### config.mk
export PLATFORM = asap7
export DESIGN_NAME = decode_stage
export DESIGN_NICKNAME = d
export VERILOG_FILES = /design/src/rtl/decode_stage.sv
export SDC_FILE = /design/constraint.sdc
export NUM_CORES = 2
export LEC_CHECK = 0
export ABC_CLOCK_PERIOD_IN_PS = 630
export BUFFER_PORTS_ARGS = -buffer_cell BUFx2_ASAP7_75t_R
export CAP_MARGIN = 20
export CORE_ASPECT_RATIO = 1.2
export CORE_UTILIZATION = 44
export CORNER = WC
export DETAILED_ROUTE_END_ITERATION = 6
export PLACE_DENSITY_LB_ADDON = 0.15
export SLEW_MARGIN = 30
export SYNTH_ARGS = -nofsm -noshare
export SYNTH_HDL_FRONTEND = slang
export SYNTH_SLANG_ARGS = --single-unit
### constraint.sdc
# times in ps, capacitances in fF
create_clock -name clock -period 630 [get_ports clock]
set_input_delay 63 -clock clock [delete_from_list [all_inputs] [get_ports clock]]
set_output_delay 63 -clock clock [all_outputs]
set_load 2 [all_outputs]
### src/rtl/decode_stage.sv
// decode_stage: instruction decode, 32x32 register file, load-use hazard detect.
// Latency: all outputs combinational (zero cycles into ID/EX); register writes land at the rising edge.
// Backpressure: raises stall for one cycle on a load-use hazard and emits a bubble; write-back is never blocked.
//
// Ports:
//   clock, reset              pipeline clock; synchronous active-low reset
//   instr, instr_valid        instruction from IF/ID and its valid flag
//   wb_en, wb_addr, wb_data   register-file write-back port
//   ex_mem_read, ex_rd        load flag and destination of the instruction in EX
//   controller_IF, rd         control word and destination index to ID/EX
//   data_out1, data_out2      rs / rt register values
//   opcode_if, func_if, shamt, immediate_if, address_if   raw instruction fields
//   stall, illegal            hazard hold request; unsupported opcode flag
// Optional feature macro: WB_BYPASS_EN (write-back data forwarded to same-cycle reads).
module decode_stage (
  input  logic        clock,
  input  logic        reset,
  input  logic [31:0] instr,
  input  logic        instr_valid,
  input  logic        wb_en,
  input  logic [4:0]  wb_addr,
  input  logic [31:0] wb_data,
  input  logic        ex_mem_read,
  input  logic [4:0]  ex_rd,
  output logic [7:0]  controller_IF,
  output logic [5:0]  opcode_if,
  output logic [5:0]  func_if,
  output logic [4:0]  shamt,
  output logic [4:0]  rd,
  output logic [31:0] data_out1,
  output logic [31:0] data_out2,
  output logic [15:0] immediate_if,
  output logic [25:0] address_if,
  output logic        stall,
  output logic        illegal
);

  localparam logic [5:0] OP_RTYPE = 6'h00;
  localparam logic [5:0] OP_J     = 6'h02;
  localparam logic [5:0] OP_JAL   = 6'h03;
  localparam logic [5:0] OP_BEQ   = 6'h04;
  localparam logic [5:0] OP_BNE   = 6'h05;
  localparam logic [5:0] OP_ADDI  = 6'h08;
  localparam logic [5:0] OP_ANDI  = 6'h0C;
  localparam logic [5:0] OP_ORI   = 6'h0D;
  localparam logic [5:0] OP_LUI   = 6'h0F;
  localparam logic [5:0] OP_LW    = 6'h23;
  localparam logic [5:0] OP_SW    = 6'h2B;

  logic [4:0] rs_idx;
  logic [4:0] rt_idx;

  assign opcode_if    = instr[31:26];
  assign func_if      = instr[5:0];
  assign shamt        = instr[10:6];
  assign immediate_if = instr[15:0];
  assign address_if   = instr[25:0];
  assign rs_idx       = instr[25:21];
  assign rt_idx       = instr[20:16];

  // Register file: entry 0 is hardwired to zero, so only 1..31 are stored.
  logic [31:0] regs_q [1:31];
  logic [31:0] regs_d [1:31];

  always_comb begin
    regs_d = regs_q;
    if (!reset) begin
      // Reset wins over a concurrent write-back.
      for (int i = 1; i < 32; i++) begin
        regs_d[i] = '0;
      end
    end else if (wb_en && (wb_addr != 5'd0)) begin
      regs_d[wb_addr] = wb_data;
    end
  end

  always_ff @(posedge clock) begin
    regs_q <= regs_d;
  end

  logic [31:0] stored1;
  logic [31:0] stored2;

  assign stored1 = (rs_idx == 5'd0) ? 32'd0 : regs_q[rs_idx];
  assign stored2 = (rt_idx == 5'd0) ? 32'd0 : regs_q[rt_idx];

`ifdef WB_BYPASS_EN
  // Forward only when the write will actually land this edge (not under reset).
  logic wb_live;
  assign wb_live   = reset && wb_en && (wb_addr != 5'd0);
  assign data_out1 = (wb_live && (wb_addr == rs_idx)) ? wb_data : stored1;
  assign data_out2 = (wb_live && (wb_addr == rt_idx)) ? wb_data : stored2;
`else
  assign data_out1 = stored1;
  assign data_out2 = stored2;
`endif

  // Opcode decode before bubble masking.
  logic [7:0] ctrl_raw;
  logic [4:0] rd_raw;
  logic       uses_rt;
  logic       legal;

  always_comb begin
    ctrl_raw = 8'h00;
    rd_raw   = 5'd0;
    uses_rt  = 1'b0;
    legal    = 1'b1;
    unique case (opcode_if)
      OP_RTYPE: begin
        ctrl_raw = 8'h80;
        rd_raw   = instr[15:11];
        uses_rt  = 1'b1;
      end
      OP_ADDI, OP_ANDI, OP_ORI, OP_LUI: begin
        ctrl_raw = 8'h88;
        rd_raw   = rt_idx;
      end
      OP_LW: begin
        ctrl_raw = 8'hD8;
        rd_raw   = rt_idx;
      end
      OP_SW: begin
        ctrl_raw = 8'h28;
        uses_rt  = 1'b1;
      end
      OP_BEQ, OP_BNE: begin
        ctrl_raw = 8'h04;
        uses_rt  = 1'b1;
      end
      OP_J: begin
        ctrl_raw = 8'h02;
      end
      OP_JAL: begin
        ctrl_raw = 8'h83;
        rd_raw   = 5'd31;
      end
      default: begin
        legal = 1'b0;
      end
    endcase
  end

  // Load-use hazard: the load in EX produces a register this instruction reads.
  // Gated by reset so the hold request drops immediately when reset asserts.
  assign stall = reset && instr_valid && ex_mem_read && (ex_rd != 5'd0) &&
                 ((ex_rd == rs_idx) || ((ex_rd == rt_idx) && uses_rt));

  logic bubble;
  assign bubble = !reset || !instr_valid || stall;

  assign controller_IF = bubble ? 8'h00 : ctrl_raw;
  assign rd            = bubble ? 5'd0  : rd_raw;
  assign illegal       = bubble ? 1'b0  : !legal;

endmodule

==> flow_summary_export.csv <==
group,metric,value,unit
final_layout,final_util,0.419,
drt,dr.max_layer_used,"M6",
final_layout,drive_gt1_frac,0.415,
min_path,holdPathStages,3,
drt,routed_wl,29400,microns
sta,setup_viol,1,
synth,synthCells,8134,
setup_path,required,567,ps
run,maxCapViolCount,0,
pwr,power_frac_comb,0.151,
sta,skew,0,ps
setup_path,timing.rr.start,"regs_q[187]$_SDFFE_PN0P_",
global_route,grt_max_degree,114,
floorplanning,io_pins,217,
final_layout,nets,6926,
synth,synth_fp_nets,8213,
placement,dp_cells,7247,
global_route,grt_use_total,0.141,
final_layout,largest_register_ffs,992,
pwr,ir_worst_vdd,3.32,mV
clocking,cts.path.max_buffers,3,
pwr,swShare,0.253,
clocking,cts_resized,0,
synth,mappedNetlistArea,970,sq um
drt,dr_wl_m3,14600,microns
sta,hold_viol_final,0,
placement,place_congestion,0.592,
min_path,hp-start,"wb_data[30]",
setup_path,crit_type,"input port to output port",
sta,fin_ws,-0.709,ps
drt,vias,71000,
pwr,clkPwrFrac,0.421,
pwr,p_int,0.00264,W
pwr,leakage,12200,nW
drt,first_pass_iters,5,
drt,drc,0,
final_layout,reg.largest.list,"regs_q x992",
setup_path,r2r_cells,3,
pwr,p_sw,0.000899,W
drt,vias_per_cell,9.63,
clocking,h-tree-depth,2,
placement,post-dp-hpwl,19000,microns
sta,maxSlewViolCount,0,
drt,drtIter0Drc,1916,
final_layout,final_cell_mix,"OA211x2, NAND2x1, DFFHQNx1",
final_layout,top_register,"regs_q",
setup_path,cp_max_fo,28,
final_layout,stdcell_count,7371,
run_status,violations,"setup timing",
clocking,post_cts.repair.setup_buffers,0,
setup_path,worstPathArrival,568,ps
final_layout,layout_commonest_cell,"OA211x2",
final_layout,antenna-diode-count,0,
clocking,clk_latency,138,ps
global_route,grt_first_pass_wirelength,40400,microns
clocking,numCtsBuffers,60,
synth,synth_seq_cells,992,
global_route,grt_overflow_total,0,
run_status,status,"finished, violations left",
sta,timing.hold.ws,23.4,ps
floorplanning,die_w,44.9,microns
clocking,cts_root_buf,"BUFx16f",
sta,worst_pin_slew,263,ps
synth,synth_cell_types,35,
synth,ys_warn_count,1,
drt,ant_nets,0,
floorplanning,fp-row-count,190,
setup_path,startpoint_type,"input port",
synth,synth-seq-area-share,0.298,
pwr,powerDensity,3860,nW/um^2
floorplanning,start_util,0.441,
clocking,cts_tree,"built",
clocking,clock_sinks,992,
clocking,clk_pin_slew,22,ps
floorplanning,die_area,2400,sq um
sta,finalCriticalPeriod,631,ps
setup_path,cp-startpoint,"instr[21]",
synth,async_flop_share,0,
final_layout,areaGrowthSynthToFinish,-5.17,%
drt,wl_per_cell,3.99,microns
sta,tns,-0.709,ps
synth,avgSynthCellArea,0.119,sq um
global_route,grt_pass1_vias,59200,
sta,fin_crit_sh,1.00,
synth,synth_ff_type,"DFFHQNx1",
min_path,hp-class,"input port to flop",
drt,route.m4.wl,3440,microns
sta,rsz0062_at_grt,"no",
placement,io_buffers,172,
drt,m2_length,10800,microns
sta,max-slew-margin-rel,0.179,
setup_path,cp-end-kind,"output port",
pwr,pwr-share-seq,0.428,
clocking,hold_buffers,0,
floorplanning,die_h,53.4,microns
sta,fmax,1590,MHz
floorplanning,core,2200,sq um
metal layers:
| layer | vias to the layer above | global-route usage |
|---|---|---|
| M4 | 404 | 0.0427 |
| M7 | - | 0 |
| M3 | 4855 | 0.297 |
| M5 | 24 | 0.0175 |
| M1 | 24800 | - |
| M2 | 40900 | 0.324 |
| M6 | 0 | 0.000129 |
power groups by stage:
stage | Clock [W] | Combinational [W] | Sequential (W)
after floorplan | 0 | 0.000442 | 0.00157
after global routing | 0.00154 | 0.000553 | 0.00152
after global placement | 0 | 0.000521 | 0.00157
after CTS | 0.00150 | 0.000526 | 0.00152
final | 0.00149 | 0.000535 | 0.00152
after detailed placement | 0 | 0.000524 | 0.00157
critical path, stage by stage:
cell and delay [ps]:
BUFx8 51, INVx4 67, BUFx3 70, AO21x1 39, OA221x2 61, AOI221x1 70
AO31x2 70, BUFx2 34
cell usage after synthesis, types with 2 or more instances:
library cell	n	share of area
DFFHQNx1	992	0.30
BUFx5	3	0.00036
AND3x1	76	0.0069
NAND2x2	12	0.0018
AO31x2	64	0.015
AO21x1	482	0.043
NOR2x1	92	0.0083
AND3x2	2	0.00021
AOI221x1	53	0.011
BUFx12f	23	0.0062
BUFx4f	14	0.0017
OR3x1	9	0.00081
OA211x2	1776	0.21
INVx1	517	0.023
OR4x1	133	0.014
BUFx2	1416	0.11
OA21x2	160	0.017
OR2x2	5	0.00045
AOI211x1	65	0.012
XNOR2x2	9	0.0015
NAND2x1	1482	0.13
AND2x2	102	0.0092
BUFx3	392	0.035
OA221x2	53	0.013
AND4x1	3	0.00032
AO221x1	27	0.0041
AND5x1	2	0.00024
BUFx6f	53	0.0080
OAI21x1	106	0.013
INVx2	6	0.00036
stage by stage:
| step | area, sq um | worst slack [ps] | power, W |
|---|---|---|---|
| 2_1_floorplan | 970 | 197 | 0.00201 |
| 3_3_place_gp | 880 | 27.5 | 0.00209 |
| 3_5_place_dp | 881 | 26.0 | 0.00209 |
| 4_1_cts | 916 | 14.3 | 0.00354 |
| 5_1_grt | 920 | 2.41 | 0.00362 |
| 6_report | 920 | -0.709 | 0.00355 |
cell type report:
| cell class | instances | area [sq um] |
|---|---|---|
| multi-input combinational | 4718 | 504 |
| sequential | 992 | 289 |
| clock inverter | 12 | 1.74 |
| tap | 476 | 13.9 |
| fill | 10700 | 1280 |
| inverter | 523 | 23.3 |
| timing repair buffer | 552 | 54.2 |
| clock buffer | 98 | 33.0 |
cell families after synthesis:
kind of cell	after synthesis	synth area share
AOI/OAI and AO/OA	2788	0.342
buffers and inverters	2424	0.182
and+or+nand+nor	1920	0.176
DFF	992	0.298
xor gates and xnor gates	10	0.00167
path summary, 6_finish.rpt:
path / to / slack (ps)
hold / removal: regs_q[798]$_SDFFE_PN0P_ / 23
setup reg to reg: regs_q[187]$_SDFFE_PN0P_ / 426
hold reg to reg: regs_q[955]$_SDFFE_PN0P_ / 124
setup / recovery: data_out1[21] / -0.7
Power figures use the tool's default switching activity.
